$ cat src/rtl/l2_bus_pkg.sv
// Shared types and encodings for the L2 bus arbiter: FSM states, L2 opcodes and hit codes.
package l2_bus_pkg;

  typedef enum logic [2:0] {
    IDLE      = 3'd0,
    LOAD      = 3'd1,
    STORE     = 3'd2,
    MISS_WAIT = 3'd3,
    RESP      = 3'd4
  } arb_state_t;

  localparam logic [6:0] OPC_LOAD  = 7'b0000011;
  localparam logic [6:0] OPC_STORE = 7'b0100011;
  localparam logic [6:0] OPC_NONE  = 7'b0000000;

  localparam logic [1:0] HIT     = 2'b10;
  localparam logic [1:0] MISS    = 2'b01;
  localparam logic [1:0] NEUTRAL = 2'b00;

endpackage

$ cat src/rtl/rr_priority_picker.sv
// Combinational round-robin pick: first asserted request at or after ptr, wrapping around.
module rr_priority_picker #(
  parameter int N  = 2,
  parameter int IW = 1
) (
  input  logic [N-1:0]  req,
  input  logic [IW-1:0] ptr,
  output logic [N-1:0]  grant,
  output logic [IW-1:0] idx,
  output logic          any
);

  logic [IW-1:0] cidx;

  always_comb begin
    grant = '0;
    idx   = '0;
    any   = 1'b0;
    cidx  = '0;
    for (int i = 0; i < N; i++) begin
      cidx = IW'((int'(ptr) + i) % N);
      if (!any && req[cidx]) begin
        any         = 1'b1;
        grant[cidx] = 1'b1;
        idx         = cidx;
      end
    end
  end

endmodule

$ cat src/rtl/l2_bus_arbiter.sv
// Round-robin sequencer sharing the single L2 port among NUM_CORES L1 controllers,
// one outstanding request at a time, with miss refill wait and timeout error response.
module l2_bus_arbiter
  import l2_bus_pkg::*;
#(
  parameter int NUM_CORES    = 2,
  parameter int ADDR_W       = 32,
  parameter int DATA_W       = 32,
  parameter int MISS_TIMEOUT = 64
) (
  input  logic                          clk,
  input  logic                          reset,
  input  logic [NUM_CORES-1:0]          req_valid,
  input  logic [NUM_CORES-1:0]          req_is_store,
  input  logic [NUM_CORES*ADDR_W-1:0]   req_addr,
  input  logic [NUM_CORES*DATA_W-1:0]   req_data,
  output logic [NUM_CORES-1:0]          req_ready,
  output logic [NUM_CORES-1:0]          rsp_valid,
  output logic [DATA_W-1:0]             rsp_data,
  output logic                          rsp_err,
  output logic [6:0]                    l2_opcode,
  output logic                          l2_flush,
  output logic [ADDR_W-1:0]             l2_bus_address,
  output logic [DATA_W-1:0]             l2_bus_data,
  output logic [23:0]                   l2_bus_tag,
  input  logic [1:0]                    l2_hit,
  input  logic [DATA_W-1:0]             l2_data,
  output logic                          busy,
  output arb_state_t                    state_dbg
);

  localparam int IDX_W = (NUM_CORES > 1) ? $clog2(NUM_CORES) : 1;
  localparam int CNT_W = (MISS_TIMEOUT > 1) ? $clog2(MISS_TIMEOUT) : 1;

  arb_state_t        state;
  logic [IDX_W-1:0]  rr_ptr;
  logic [IDX_W-1:0]  core_id;
  logic [CNT_W-1:0]  miss_cnt;

  logic [NUM_CORES-1:0] pick_grant;
  logic [IDX_W-1:0]     pick_idx;
  logic                 pick_any;

  rr_priority_picker #(
    .N  (NUM_CORES),
    .IW (IDX_W)
  ) u_picker (
    .req   (req_valid),
    .ptr   (rr_ptr),
    .grant (pick_grant),
    .idx   (pick_idx),
    .any   (pick_any)
  );

  // Handshake: a request on core i is accepted in the cycle where req_valid[i] and
  // req_ready[i] are both high; req_ready only pulses while IDLE, so a request is
  // accepted at most once and the requester must hold req_valid until then.
  assign req_ready  = (state == IDLE && !reset) ? pick_grant : '0;
  assign l2_bus_tag = l2_bus_address[ADDR_W-1:ADDR_W-24];
  assign busy       = (state != IDLE);
  assign state_dbg  = state;

  always_ff @(posedge clk) begin
    if (reset) begin
      state          <= IDLE;
      rr_ptr         <= '0;
      core_id        <= '0;
      miss_cnt       <= '0;
      rsp_valid      <= '0;
      rsp_data       <= '0;
      rsp_err        <= 1'b0;
      l2_opcode      <= OPC_NONE;
      l2_flush       <= 1'b0;
      l2_bus_address <= '0;
      l2_bus_data    <= '0;
    end else begin
      rsp_valid <= '0;
      l2_flush  <= 1'b0;
      unique case (state)
        IDLE: begin
          if (pick_any) begin
            core_id        <= pick_idx;
            l2_bus_address <= req_addr[pick_idx*ADDR_W +: ADDR_W];
            l2_bus_data    <= req_data[pick_idx*DATA_W +: DATA_W];
            if (req_is_store[pick_idx]) begin
              state     <= STORE;
              l2_flush  <= 1'b1;
              l2_opcode <= OPC_NONE;
            end else begin
              state     <= LOAD;
              l2_opcode <= OPC_LOAD;
            end
          end
        end
        STORE: begin
          state     <= RESP;
          rsp_valid <= NUM_CORES'(1) << core_id;
          rsp_data  <= '0;
          rsp_err   <= 1'b0;
        end
        LOAD: begin
          // Anything other than a hit here, including the illegal neutral code, waits for refill.
          if (l2_hit == HIT) begin
            state     <= RESP;
            rsp_valid <= NUM_CORES'(1) << core_id;
            rsp_data  <= l2_data;
            rsp_err   <= 1'b0;
            l2_opcode <= OPC_NONE;
          end else begin
            state    <= MISS_WAIT;
            miss_cnt <= '0;
          end
        end
        MISS_WAIT: begin
          if (l2_hit == HIT) begin
            state     <= RESP;
            rsp_valid <= NUM_CORES'(1) << core_id;
            rsp_data  <= l2_data;
            rsp_err   <= 1'b0;
            l2_opcode <= OPC_NONE;
          end else if (miss_cnt == CNT_W'(MISS_TIMEOUT - 1)) begin
            state     <= RESP;
            rsp_valid <= NUM_CORES'(1) << core_id;
            rsp_data  <= '0;
            rsp_err   <= 1'b1;
            l2_opcode <= OPC_NONE;
          end else begin
            miss_cnt <= miss_cnt + 1'b1;
          end
        end
        RESP: begin
          state          <= IDLE;
          rr_ptr         <= (core_id == IDX_W'(NUM_CORES - 1)) ? '0 : core_id + 1'b1;
          rsp_data       <= '0;
          rsp_err        <= 1'b0;
          l2_opcode      <= OPC_NONE;
          l2_bus_address <= '0;
          l2_bus_data    <= '0;
        end
        default: state <= IDLE;
      endcase
    end
  end

endmodule

$ cat config.mk
export PLATFORM = ihp-sg13g2
export DESIGN_NAME = l2_bus_arbiter
export DESIGN_NICKNAME = d
export VERILOG_FILES = /design/src/rtl/l2_bus_pkg.sv /design/src/rtl/rr_priority_picker.sv /design/src/rtl/l2_bus_arbiter.sv
export SDC_FILE = /design/constraint.sdc
export NUM_CORES = 1
export LEC_CHECK = 0
export BUFFER_PORTS_ARGS = -buffer_cell sg13g2_buf_4
export CORE_MARGIN = 22
export CORE_UTILIZATION = 32
export DETAILED_ROUTE_END_ITERATION = 12
export GPL_TIMING_DRIVEN = 0
export SYNTH_ARGS = -nofsm -noshare
export SYNTH_HDL_FRONTEND = slang
export SYNTH_SLANG_ARGS = --single-unit
$ cat constraint.sdc
create_clock -name clk -period 2.09 [get_ports clk]
set_input_delay 0.1045 -clock clk [delete_from_list [all_inputs] [get_ports clk]]
set_output_delay 0.1045 -clock clk [all_outputs]
set_load 0.005 [all_outputs]
Yosys cells after proc, flatten, opt, wreduce, memory -nomap -nowiden
Cells that the tools add are included.
{ "word_totals": {"regBits": 118, "rom_bits": 0, "output_inout_bits": 137, "ramBits": 0, "elab_cells": 108, "inputBits": 168, "n_memories": 0, "latchBits": 0} }
{ "classes": {"multipliers": 0, "bitwise": 3, "n_mux": 51, "magnitude_cmp": 5, "n_reduce_logical": 20, "addsub": 3, "shifts": 3, "div": 0, "n_eq_ne": 12} }
{ "op_table": {"columns": ["op", "count"], "rows": [
  ["2-to-1 mux 32 bit", 5],
  ["case mux 32 bit (2 select lines)", 2],
  ["indexed part select 64 x 7 -> 32 bit", 2],
  ["case mux 32 bit (3 select lines)", 1],
  ["2-to-1 mux 7 bit", 4],
  ["case mux 7 bit (4 select lines)", 1],
  ["2-to-1 mux 6 bit", 3],
  ["2-to-1 mux 1 bit", 17],
  ["2-to-1 mux 2 bit", 8],
  ["2-to-1 mux 3 bit", 4],
  ["case mux 3 bit (4 select lines)", 1],
  ["case mux 6 bit (2 select lines)", 1],
  ["inequality test 2 bit (second input constant)", 5],
  ["AND reduction 4 bit", 2],
  ["adder 6 x 1 -> 6 bit (second input constant)", 1],
  ["== test 3 x 2 -> 1 bit (second input constant)", 2],
  ["== test 6 bit (second input constant)", 1],
  ["< comparator 1 x 2 -> 1 bit (second input constant)", 3],
  ["case mux 2 bit (3 select lines)", 1],
  ["AND reduction 2 bit", 3],
  ["nonzero test 3 bit", 2],
  ["logical AND 1 bit", 4],
  ["nonzero test 2 bit", 2],
  ["nonzero test 4 bit", 1],
  ["16 further kinds", 21]
]} }

Logic depth before layout (Yosys ltp)
Gate-level depths: netlist of run 1.
{ "depth": {"word_depth": 11, "depth_mapped": 8, "ltp_nobuf": 5} }

Modules after synthesis
A second synthesis of run 1 with hierarchy kept.
{ "unflattened": {"cells_unflattened": 610, "area_unflattened_um2": 11058.1} }
{ "by_module_without_submodules": {"columns": ["mod", "seq_area_each_um2", "cells_each", "instances", "area_per_inst_um2"], "rows": [
  ["l2_bus_arbiter", 5486.7, 604, 1, 11009.1],
  ["rr_priority_picker", 0.0, 6, 1, 49.0]
]} }

Worst setup path after synthesis of run 1
No wires, ideal clock.
{ "synth_timing": {"path_kind": "reg2reg", "start": "register miss_cnt[2]", "end": "register rsp_data[0]", "synth_period_minus_slack_ps": 1059, "required_time_ps": 1972, "path_stages_with_launch": 8, "setup_slack_ps": 1031, "setup_time_ps": 118, "arrival_time_ps": 941, "path_buffers": 3, "cell_sequence": "dfrbpq_1 -> and4_1 -> buf_4 -> nand3_1 -> and3_1 -> buf_2 -> buf_4 -> mux2_1"} }
{ "synth_between": {"elab_chain_cells": 3} }
{ "synth_lines": {"columns": ["item", "line_no", "rtl"], "rows": [
  ["start: declaration", "l2_bus_arbiter.sv:38", "logic [CNT_W-1:0] miss_cnt;"],
  ["start signal: assignment", "l2_bus_arbiter.sv:128", "miss_cnt <= miss_cnt + 1'b1;"],
  ["== test 6 bit", "l2_bus_arbiter.sv:121", "end else if (miss_cnt == CNT_W'(MISS_TIMEOUT - 1)) begin"],
  ["inequality test 3 bit (no line)", null, null],
  ["AND reduction 3 bit (no line)", null, null],
  ["end signal: assignment", "l2_bus_arbiter.sv:106", "rsp_data <= l2_data;"],
  ["end signal: assignment", "l2_bus_arbiter.sv:118", "rsp_data <= l2_data;"],
  ["end: declaration", "l2_bus_arbiter.sv:19", "output logic [DATA_W-1:0] rsp_data,"]
]} }
Every way passes these cells.
A chain may end at the register's enable or synchronous reset.

Worst setup path in the final report of run 1
{ "layout_timing": {"start": "register state[2], in the netlist state_dbg[2]", "end": "register l2_bus_address[7]"} }
{ "layout_between": {"elab_chain_cells": 3, "elab_cells_between_ends": 6, "classes_between": "eq/ne (2); mux (1); reduce/logical (3)"} }
{ "layout_lines": {"columns": ["item", "line_no", "rtl"], "rows": [
  ["start: declaration", "l2_bus_arbiter.sv:35", "arb_state_t state;"],
  ["start signal: assignment", "l2_bus_arbiter.sv:65", "state <= IDLE;"],
  ["start signal: assignment", "l2_bus_arbiter.sv:86", "state <= STORE;"],
  ["start signal: assignment", "l2_bus_arbiter.sv:90", "state <= LOAD;"],
  ["== test 3 bit or zero test 3 bit (tied branches)", "l2_bus_arbiter.sv:79", "unique case (state)"],
  ["nonzero test 2 bit (no line) or inequality test 2 bit (tied branches)", null, null],
  ["AND reduction 2 bit (no line)", null, null],
  ["end signal: assignment", "l2_bus_arbiter.sv:83", "l2_bus_address <= req_addr[pick_idx*ADDR_W +: ADDR_W];"],
  ["end: declaration", "l2_bus_arbiter.sv:23", "output logic [ADDR_W-1:0] l2_bus_address,"]
]} }
Parallel ways exist; a longest one is shown, timed or not.

==> results of run 1 <==
-- per-stage QoR --
step / setup slack, ns / cells / util
2_1_floorplan: 1.03 / 839 / -
3_3_place_gp: 0.880 / 1137 / 0.466
3_5_place_dp: 0.265 / 1189 / 0.477
4_1_cts: 0.256 / 1206 / 0.498
5_1_grt: 0.0662 / 1206 / 0.498
6_report: 0.276 / 1206 / 0.498
-- flip-flops by register name, summed over array words and instances, names as in the netlist --
register / cells
state_dbg: 3
rsp_err: 1
l2_flush: 1
miss_cnt: 6
l2_bus_address: 32
rr_ptr: 1
l2_opcode: 1
core_id: 1
rsp_valid: 2
rsp_data: 32
l2_bus_data: 32
-- layout by cell type (no fill, tap or decap) --
master	count
buf_2	17
tielo	5
buf_8	9
nor4_1	4
nor3_2	2
dfrbpq_1	112
nor2_1	9
o21ai_1	42
nand2_1	43
or3_1	1
nor2b_1	38
nand3_1	10
buf_1	112
mux2_1	61
xor2_1	1
nand3b_1	2
nor3_1	34
a21o_1	31
a221oi_1	6
nand4_1	1
buf_16	16
or2_1	1
and4_1	2
and2_1	33
tiehi	112
and3_1	39
inv_1	76
a21oi_1	79
buf_4	303
nand2b_1	4
inv_4	1
-- power by group through the flow --
stage,Combinational (mW),Clock (mW),Sequential [mW]
finish,1.36,1.77,3.25
global route,1.49,1.88,3.27
CTS,1.38,1.82,3.25
detailed placement,1.37,0,3.28
global placement,1.30,0,3.27
floorplan,0.643,0,3.26
-- layout make-up --
type / count / area (um2) / share of cell area
clock buffers: 17 / 749 / 0.0419
inverters: 77 / 425 / 0.0237
repair buffers: 350 / 4700 / 0.263
tie cells: 117 / 849 / 0.0475
flip-flops and latches: 112 / 5490 / 0.307
multi-input cells: 443 / 4820 / 0.269
plain buffers: 90 / 851 / 0.0476
-- final timing paths --
path                                                  endpoint  slack [ns]
worst min-delay path                  rsp_data[4]$_SDFFE_PP0P_        0.05
worst max register to register  l2_bus_address[7]$_SDFFE_PP0P_        0.28
worst min register to register    l2_bus_data[30]$_SDFFE_PP0P_        0.29
worst max-delay path            l2_bus_address[7]$_SDFFE_PP0P_        0.28
-- logic make-up (layout without fill, tap and decap cells) --
group / count (synthesis) / after routing
AOI/OAI and AO/OA: 158 / 158
xor gates and xnor gates: 1 / 1
buffers and inverters: 167 / 534
DFF: 112 / 112
muxes: 61 / 61
other: 2 / 117
and+or+nand+nor: 223 / 223
-- worst max-delay path: cells and delay by family (launching register included) --
kind,cells,cell delay (ns)
AOI/OAI and AO/OA,2,0.19
DFF,1,0.19
and+or+nand+nor,2,0.36
buffers and inverters,7,0.94
-- routing by layer --
layer   up-vias  GRT usage  part of all wire
Metal5        -          0           0.00026
Metal4        2          0             0.025
Metal3       80      0.133              0.45
Metal2     2784      0.203              0.53
Metal1     3315          -                 -
==> summary.txt, run 1 <==
First-pass GRT wire length: 49,600 um
GRT overflow: 0
Net Sw Power: 1.29 mW
CTS Buf Count: 17
DR vias/cell: 5.13
Nets@finish: 1,376
CP Cell Sequence: buf_8 -> buf_1 -> nor3_2 -> inv_4 -> nor2_1 -> buf_8 -> buf_1 -> buf_8 -> buf_1 -> o21ai_1 -> a21oi_1
Clock Latency Late Sink: 0.31 ns
Simple-Gate Fraction of Synth Area: 0.183
Crit-path max cell delay: 0.25 ns
Slew Viols, Final: 0
Share of post-route cells with drive strength above 1: 0.289
Initial Utilization: 0.323
#FFs+latches synth: 112
CP Launch Point: state_dbg[2]$_SDFFE_PP0P_
Antenna cells: 0
Max Cap Violations: 0
Clk slew on worst S/H paths: 0.03 ns
Num Clock Sinks: 112
# hold bufs at CTS: 0
Core area: 35,900 um2
Sequential Power Share: 0.509
Yosys warns: 1
Pin count of the biggest net entering global routing: 17
Worst Hold Launch: l2_data[4]
Metal3 Wirelength: 15,300 um
Worst hold-check path type: input port to flip-flop
Tightest Pin Transition: 0.277 ns
VDD IR-drop max: 27.6 mV
Final Skew: 0.0137 ns
Total Neg Setup Slack: 0 ns
Hold Path Depth: 4
Final Hold Slack: 0.0512 ns
Max-fanout violation count: 1
Die height: 234 um
Synth Flop Type: dfrbpq_1
Pint: 5.09 mW
FILL cells: 2,139
Number of global-route vias before repair: 6,524
GR Util All Layers: 0.0821
RSZ-0062 raised after global routing: no
Mapped Cells: 724
HPWL Detailed: 29,300 um
Net Sw Frac: 0.202
R2R depth: 11
CP Max Fanout: 8
Combinational share of power: 0.213
Synth area leader: dfrbpq_1
Tot Pwr: 6.39 mW
Synth area leaders: dfrbpq_1 (47%), mux2_1 (9.5%), a21oi_1 (6.2%)
DR iter-0 viols: 248
Routed vias: 6,181
CTS tree: done
Die footprint: 54,900 um2
Depth of the CTS H-tree: 4
Seq/Total Area, Yosys: 0.473
Crit path DAT: 1.98 ns
Final min period: 1.81 ns
Layout area overhead: 54.2%
Post-synth top area share: 0.473
Count leader, synth: dfrbpq_1
CP Capture Type: flip-flop
ANT nets after route: 0
P_leak: 1260 nW
Fin crit share: 0.868
Initial antenna violation count: 0
Cell area after layout: 17,900 um2
Routability cong.: 0.585
Tap cells: 0
# port buffers: 298
Relative slew slack: 0.890
Largest family of logic cells by synthesized area: simple AND/OR/NAND/NOR gates
Mapped cell area: 11,600 um2
Synth Area per Inst: 16.0 um2
Placement Cell Area: 17,100 um2
Cell variety after synth: 30
Compound-Gate Fraction of Synth Area: 0.136
F_max: 551 MHz
Total Wirelength: 34,400 um
Post-synthesis xor/xnor area fraction: 0.00125
WS Path Type: flip-flop to flip-flop
Critical path's slowest cell: nor3_2
Power Density: 357 nW/um2
Clock network power share: 0.278
Final setup fails: 0
Required time of the critical path: 2.25 ns
Clk buf depth: 2
CTS Root Cell: buf_8
CP Launch Type: flip-flop
Wire per inst: 28.5 um
Violated checks: max-fanout violations
Post-route DRC: 0
Ports: 305
Post-CTS setup buffer count: 0
Metal4 Routed Length: 870 um
First-pass DRT Iterations: 5
Routed length on Metal2: 18,200 um
FP Rows: 50
Die width: 234 um
Cts repair resizes: 0
Fin. Hold Viols: 0
Multiplexer area fraction after synthesis: 0.0955
Outcome: finished, violations left
Synth cell count leaders: dfrbpq_1 (112), a21oi_1 (79), inv_1 (76)
Worst R2R Start: state_dbg[2]$_SDFFE_PP0P_
(Power assumes the default switching activity.)
==> run 2: changes to the inputs <==
Settings changed: CORE_ASPECT_RATIO set to 0.9, CORE_UTILIZATION 32 to 54, PLACE_DENSITY set to 0.89.
Clock period 2.09 ns to 2.2 ns, I/O delays scaled along.
==> summary.txt, run 2 (same netlist as run 1, synthesis figures left out) <==
Fin crit share: 0.855 (-0.0130)
Max Cap Violations: 0 (unchanged)
CP Launch Type: flip-flop
HPWL Detailed: 27,900 um (-4.9%)
Fin. Hold Viols: 0 (unchanged)
Post-route DRC: 0 (unchanged)
Slew Viols, Final: 0 (unchanged)
Tap cells: 0 (unchanged)
CP Cell Sequence: buf_8 -> buf_1 -> nor3_2 -> inv_4 -> nor2_1 -> buf_8 -> buf_1 -> buf_8 -> buf_1 -> o21ai_1 -> a21oi_1
Initial antenna violation count: 0 (unchanged)
Commonest cells after routing, fill and taps aside: buf_4 (303), buf_1 (112), dfrbpq_1 (112), tiehi (112), a21oi_1 (79)
Critical path's slowest cell: nor3_2
DR iter-0 viols: 343 (+38%)
Core area: 21,000 um2 (-42%)
Num Clock Sinks: 112 (unchanged)
Power Density: 337 nW/um2 (-5.6%)
FP Rows: 36 (-28%)
ANT nets after route: 0 (unchanged)
Routability cong.: 0.581 (-0.67%)
Wire per inst: 27.3 um (-4.1%)
Multi-input gate area: 4820 um2 (unchanged)
Die width: 198 um (-15%)
Nets@finish: 1,376 (unchanged)
RSZ-0062 raised after global routing: no
Die footprint: 36,300 um2 (-34%)
Sequential cell area: 5490 um2 (unchanged)
Max-fanout violation count: 1 (unchanged)
Worst hold-check path type: input port to flip-flop
Commonest non-fill, non-tap cell in the layout: buf_4
Final setup fails: 0 (unchanged)
Crit path DAT: 2.06 ns (+0.08 ns)
Number of global-route vias before repair: 6,551 (+0.41%)
Routed vias: 6,313 (+2.1%)
Cts repair resizes: 0 (unchanged)
Total Neg Setup Slack: 0 ns (unchanged)
First-pass DRT Iterations: 4 (-1)
FILL cells: 796 (-63%)
Post-CTS setup buffer count: 0 (unchanged)
CP Capture Type: flip-flop
Clk buf depth: 2 (unchanged)
Tightest Pin Transition: 0.275 ns (-0.00195 ns)
Clk slew on worst S/H paths: 0.03 ns (about the same)
Depth of the CTS H-tree: 4 (unchanged)
CTS Root Cell: buf_8
Share of post-route cells with drive strength above 1: 0.289 (unchanged)
Final Skew: 0.0103 ns (-0.00340 ns)
Ports: 305 (unchanged)
Final min period: 1.88 ns (+0.0668 ns)
Relative slew slack: 0.890 (about the same)
GR Util All Layers: 0.121 (+0.0389)
Required time of the critical path: 2.38 ns (+0.13 ns)
Clock Latency Late Sink: 0.31 ns (about the same)
F_max: 532 MHz (-3.6%)
CTS Buf Count: 17 (unchanged)
P_leak: 361 nW (-71%)
CTS tree: done
# hold bufs at CTS: 0 (unchanged)
Layout area overhead: 54.2% (unchanged)
Die height: 183 um (-22%)
Crit-path max cell delay: 0.24 ns (about the same)
WS Path Type: flip-flop to flip-flop
GRT overflow: 0 (unchanged)
Regs by FF count: l2_bus_address: 32 flops, l2_bus_data: 32 flops, rsp_data: 32 flops
Antenna cells: 0 (unchanged)
# port buffers: 298 (unchanged)
Total Wirelength: 33,000 um (-4.1%)
Initial Utilization: 0.553 (+0.230)
Final Hold Slack: 0.0627 ns (+0.0115 ns)
Violated checks: max-fanout violations
Outcome: finished, violations left
Pin count of the biggest net entering global routing: 17 (unchanged)
DR vias/cell: 5.23 (+2.1%)
VDD IR-drop max: 14.9 mV (-46%)
CP Max Fanout: 8 (unchanged)
First-pass GRT wire length: 49,100 um (-0.97%)
[run 2: layer usage]
layer   routed length, um  global-route usage  up-vias
Metal1                  -                   -     3324
Metal4               1130             0.00404        6
Metal2              18000               0.318     2816
Metal5                137             0.00164        -
Metal3              13700               0.177      167
[run 2: where the power goes]
| part | total (mW) | internal (mW) | switching, mW |
|---|---|---|---|
| registers | 3.09 | 3.01 | 0.0780 |
| clock network | 1.64 | 1.09 | 0.552 |
| logic | 1.30 | 0.737 | 0.560 |
| total | 6.03 | 4.84 | 1.19 |
[run 2: per-stage QoR]
| step | cells | util | power, mW | cell area (um2) | setup slack (ns) |
|---|---|---|---|---|---|
| global placement | 1137 | 0.799 | 4.32 | 16800 | 0.999 |
| CTS | 1206 | 0.853 | 6.05 | 17900 | 0.322 |
| floorplan | 839 | - | 3.71 | 12400 | 1.14 |
| global route | 1206 | 0.853 | 6.24 | 17900 | 0.211 |
| finish | 1206 | 0.853 | 6.03 | 17900 | 0.319 |
| detailed placement | 1189 | 0.817 | 4.40 | 17100 | 0.376 |
[run 2: path summary, 6_finish.rpt]
| kind | start | to | slack (ns) | cells past startpoint |
|---|---|---|---|---|
| min reg2reg | core_id$_SDFFE_PP0P_ | rsp_valid[0]$_SDFF_PP0_ | 0.29 | 1 |
| max reg2reg | state_dbg[2]$_SDFFE_PP0P_ | l2_bus_address[6]$_SDFFE_PP0P_ | 0.32 | 11 |
| min | l2_data[10] | rsp_data[10]$_SDFFE_PP0P_ | 0.06 | 4 |
| max | state_dbg[2]$_SDFFE_PP0P_ | l2_bus_address[6]$_SDFFE_PP0P_ | 0.32 | 11 |
[run 2: area by class of cell]
type | instances | share of cell area
Sequential cell | 112 | 0.307
Clock buffer | 17 | 0.0419
Tie cell | 117 | 0.0475
Buffer | 90 | 0.0476
Inverter | 77 | 0.0237
Timing Repair Buffer | 350 | 0.263
Multi-Input combinational cell | 443 | 0.269
[run 2: worst max-delay path: cells and delay by family, from the launching register on]
kind / cells / cell delay (ns)
simple gates: 2 / 0.37
buf+inv: 7 / 0.98
flops: 1 / 0.19
compound gates: 2 / 0.22
==> run 3: changes to the inputs <==
Settings changed: ABC_AREA set to 1, REMOVE_ABC_BUFFERS set to 1, SYNTH_HIERARCHICAL set to 1.
==> summary.txt, run 3 <==
# port buffers: 299 (+0.34%)
DR vias/cell: 5.33 (+1.8%)
Depth of the CTS H-tree: 4 (unchanged)
Hold EP: rsp_data[19]$_SDFFE_PP0P_
First-pass GRT wire length: 49,300 um (+0.53%)
#FFs+latches synth: 112 (unchanged)
CP Launch Type: flip-flop
Die width: 198 um (about the same)
Fin worst setup slack: 0.188 ns (-0.131 ns)
R2R depth: 12 (+1)
Compound-Gate Fraction of Synth Area: 0.0701 (-0.0661)
Count leader, synth: nand2_1
Hold Path Depth: 4 (unchanged)
Initial Utilization: 0.552 (-0.00112)
FP Rows: 36 (unchanged)
Synth Flop Type: dfrbpq_1
Util after Layout: 0.821 (-0.0319)
Required time of the critical path: 2.36 ns (-0.02 ns)
Max-fanout violation count: 1 (unchanged)
Largest family of logic cells by synthesized area: simple AND/OR/NAND/NOR gates
Post-synthesis xor/xnor area fraction: 0 (-0.00125)
Post-synth top area share: 0.474 (+0.000965)
Layout area overhead: 48.8%
Simple-Gate Fraction of Synth Area: 0.255 (+0.0727)
Clk buf depth: 2 (unchanged)
Clk slew on worst S/H paths: 0.03 ns (about the same)
Multiplexer area fraction after synthesis: 0.100 (+0.00490)
Synth area leaders: dfrbpq_1 (47%), mux2_1 (10%), nand2_1 (9.8%)
ANT nets after route: 0 (unchanged)
HPWL Detailed: 27,900 um (+0.16%)
Final min period: 2.01 ns (+0.131 ns)
Post-route DRC: 0 (unchanged)
CP Max Fanout: 8 (unchanged)
DR iter-0 viols: 364 (+6.1%)
Fin. Hold Viols: 0 (unchanged)
Setup WS pre-CTS: 0.156 ns (-0.220 ns)
Worst hold-check path type: input port to flip-flop
CTS tree: done
Commonest non-fill, non-tap cell in the layout: buf_4
VDD IR-drop max: 15.9 mV (+7.0%)
WS Path Type: flip-flop to flip-flop
Nets@finish: 1,332 (-3.2%)
Post-CTS setup buffer count: 0 (unchanged)
R2r setup slk: 0.19 ns (-0.13 ns)
Ports: 305 (unchanged)
Pin count of the biggest net entering global routing: 17 (unchanged)
Die footprint: 36,300 um2 (-0.15%)
Total Wirelength: 33,600 um (+2.0%)
F_max: 497 MHz (-6.5%)
Fin crit share: 0.915 (+0.0597)
Outcome: finished, violations left
Max Cap Violations: 0 (unchanged)
Commonest cells after routing, fill and taps aside: buf_4 (299), nand2_1 (157), dfrbpq_1 (112), tiehi (112), buf_1 (82)
CTS Root Cell: buf_8
Worst flop-to-flop path endpoint: l2_bus_address[1]$_SDFFE_PP0P_
First-pass DRT Iterations: 4 (unchanged)
Violated checks: max-fanout violations
Core area: 21,000 um2 (unchanged)
Share of post-route cells with drive strength above 1: 0.330 (+0.0419)
# hold bufs at CTS: 0 (unchanged)
Routability cong.: 0.612 (+5.3%)
CTS Buf Count: 17 (unchanged)
GR Util All Layers: 0.124 (+0.00250)
CP Capture Type: flip-flop
Antenna cells: 0 (unchanged)
P_leak: 390 nW (+8.3%)
Die height: 183 um (about the same)
Num Clock Sinks: 112 (unchanged)
Wire per inst: 28.9 um (+5.8%)
RSZ-0062 raised after global routing: no
Mapped Cells: 733 (+1.2%)
Cts repair resizes: 0 (unchanged)
Crit path DAT: 2.17 ns (+0.11 ns)
Final Skew: 0.00659 ns (-0.00370 ns)
Routed vias: 6,194 (-1.9%)
Clock Latency Late Sink: 0.30 ns (about the same)
Synth Area per Inst: 15.8 um2 (-1.4%)
Regs by FF count: l2_bus_address: 32 flops, l2_bus_data: 32 flops, rsp_data: 32 flops
Mapped cell area: 11,600 um2 (-0.20%)
Power Density: 417 nW/um2 (+24%)
Number of global-route vias before repair: 6,251 (-4.6%)
FILL cells: 837 (+5.2%)
GRT overflow: 0 (unchanged)
Slew Viols, Final: 0 (unchanged)
Yosys warns: 4 (+3)
Tightest Pin Transition: 0.265 ns (-0.00980 ns)
Tap cells: 0 (unchanged)
Seq/Total Area, Yosys: 0.474 (+0.000965)
CP Launch Point: state_dbg[1]$_SDFFE_PP0P_
Synth area leader: dfrbpq_1
Synth cell count leaders: nand2_1 (157), dfrbpq_1 (112), a21oi_1 (74)
Worst R2R Start: state_dbg[1]$_SDFFE_PP0P_
Final setup fails: 0 (unchanged)
Worst Hold Launch: l2_data[19]
Cell variety after synth: 33 (+10%)
Relative slew slack: 0.894 (+0.00391)
Initial antenna violation count: 0 (unchanged)
[run 3: critical path: stages (launching register included)]
cell	delay (ns)
dfrbpq_1	0.24
nor2_2	0.11
o21ai_1	0.06
buf_1	0.12
buf_1	0.12
buf_1	0.16
inv_1	0.05
buf_1	0.13
buf_1	0.16
buf_1	0.24
buf_1	0.24
nand3_1	0.14
a21oi_1	0.10
[run 3: per-layer routing]
| layer | vias up | track usage | wire length [um] |
|---|---|---|---|
| Metal2 | 2802 | 0.348 | 19500 |
| Metal5 | - | 0 | 0 |
| Metal3 | 177 | 0.163 | 12800 |
| Metal4 | 0 | 0.00565 | 1350 |
| Metal1 | 3215 | - | - |
[run 3: cell families after synthesis]
logic type	after synthesis
other	2
DFF	112
and+or+nand+nor	343
buffers and inverters	125
AOI/OAI and AO/OA	87
muxes	64
[run 3: through the flow]
step           setup TNS, ns  std cells  hold WS [ns]  total power [mW]  instance area, um2
3_3_place_gp         -258.40       1059         0.268              5.47               15800
2_1_floorplan         -91.47        760         0.163              4.43               11500
6_report                   0       1162        0.0449              7.18               17200
5_1_grt                    0       1162        0.0289              7.49               17200
3_5_place_dp               0       1145         0.280              5.53               16500
4_1_cts                    0       1162        0.0209              7.21               17200
[run 3: where the power goes]
group | internal (mW) | switching, mW
Clock | 1.09 | 0.570
Sequential | 3.29 | 0.173
Combinational | 1.09 | 0.968
Total | 5.47 | 1.71
[run 3: final cells by class]
cell class                 instances  area, um2  share of cell area
clock buffer                      17        749              0.0435
inverter                          37        229              0.0133
multi-input combinational        494       4920               0.286
sequential                       112       5490               0.319
tie                              117        849              0.0493
timing repair buffer             385       4970               0.289
[run 3: worst max-delay path by stage]
stage	endpoint	cells past startpoint
after floorplan	l2_opcode[0]$_SDFFE_PP0P_	5
after detailed placement	rsp_data[26]$_SDFFE_PP0P_	12
after global placement	l2_opcode[0]$_SDFFE_PP0P_	7
final	l2_bus_address[1]$_SDFFE_PP0P_	12
after global routing	l2_bus_address[1]$_SDFFE_PP0P_	12
after CTS	rsp_data[20]$_SDFFE_PP0P_	13
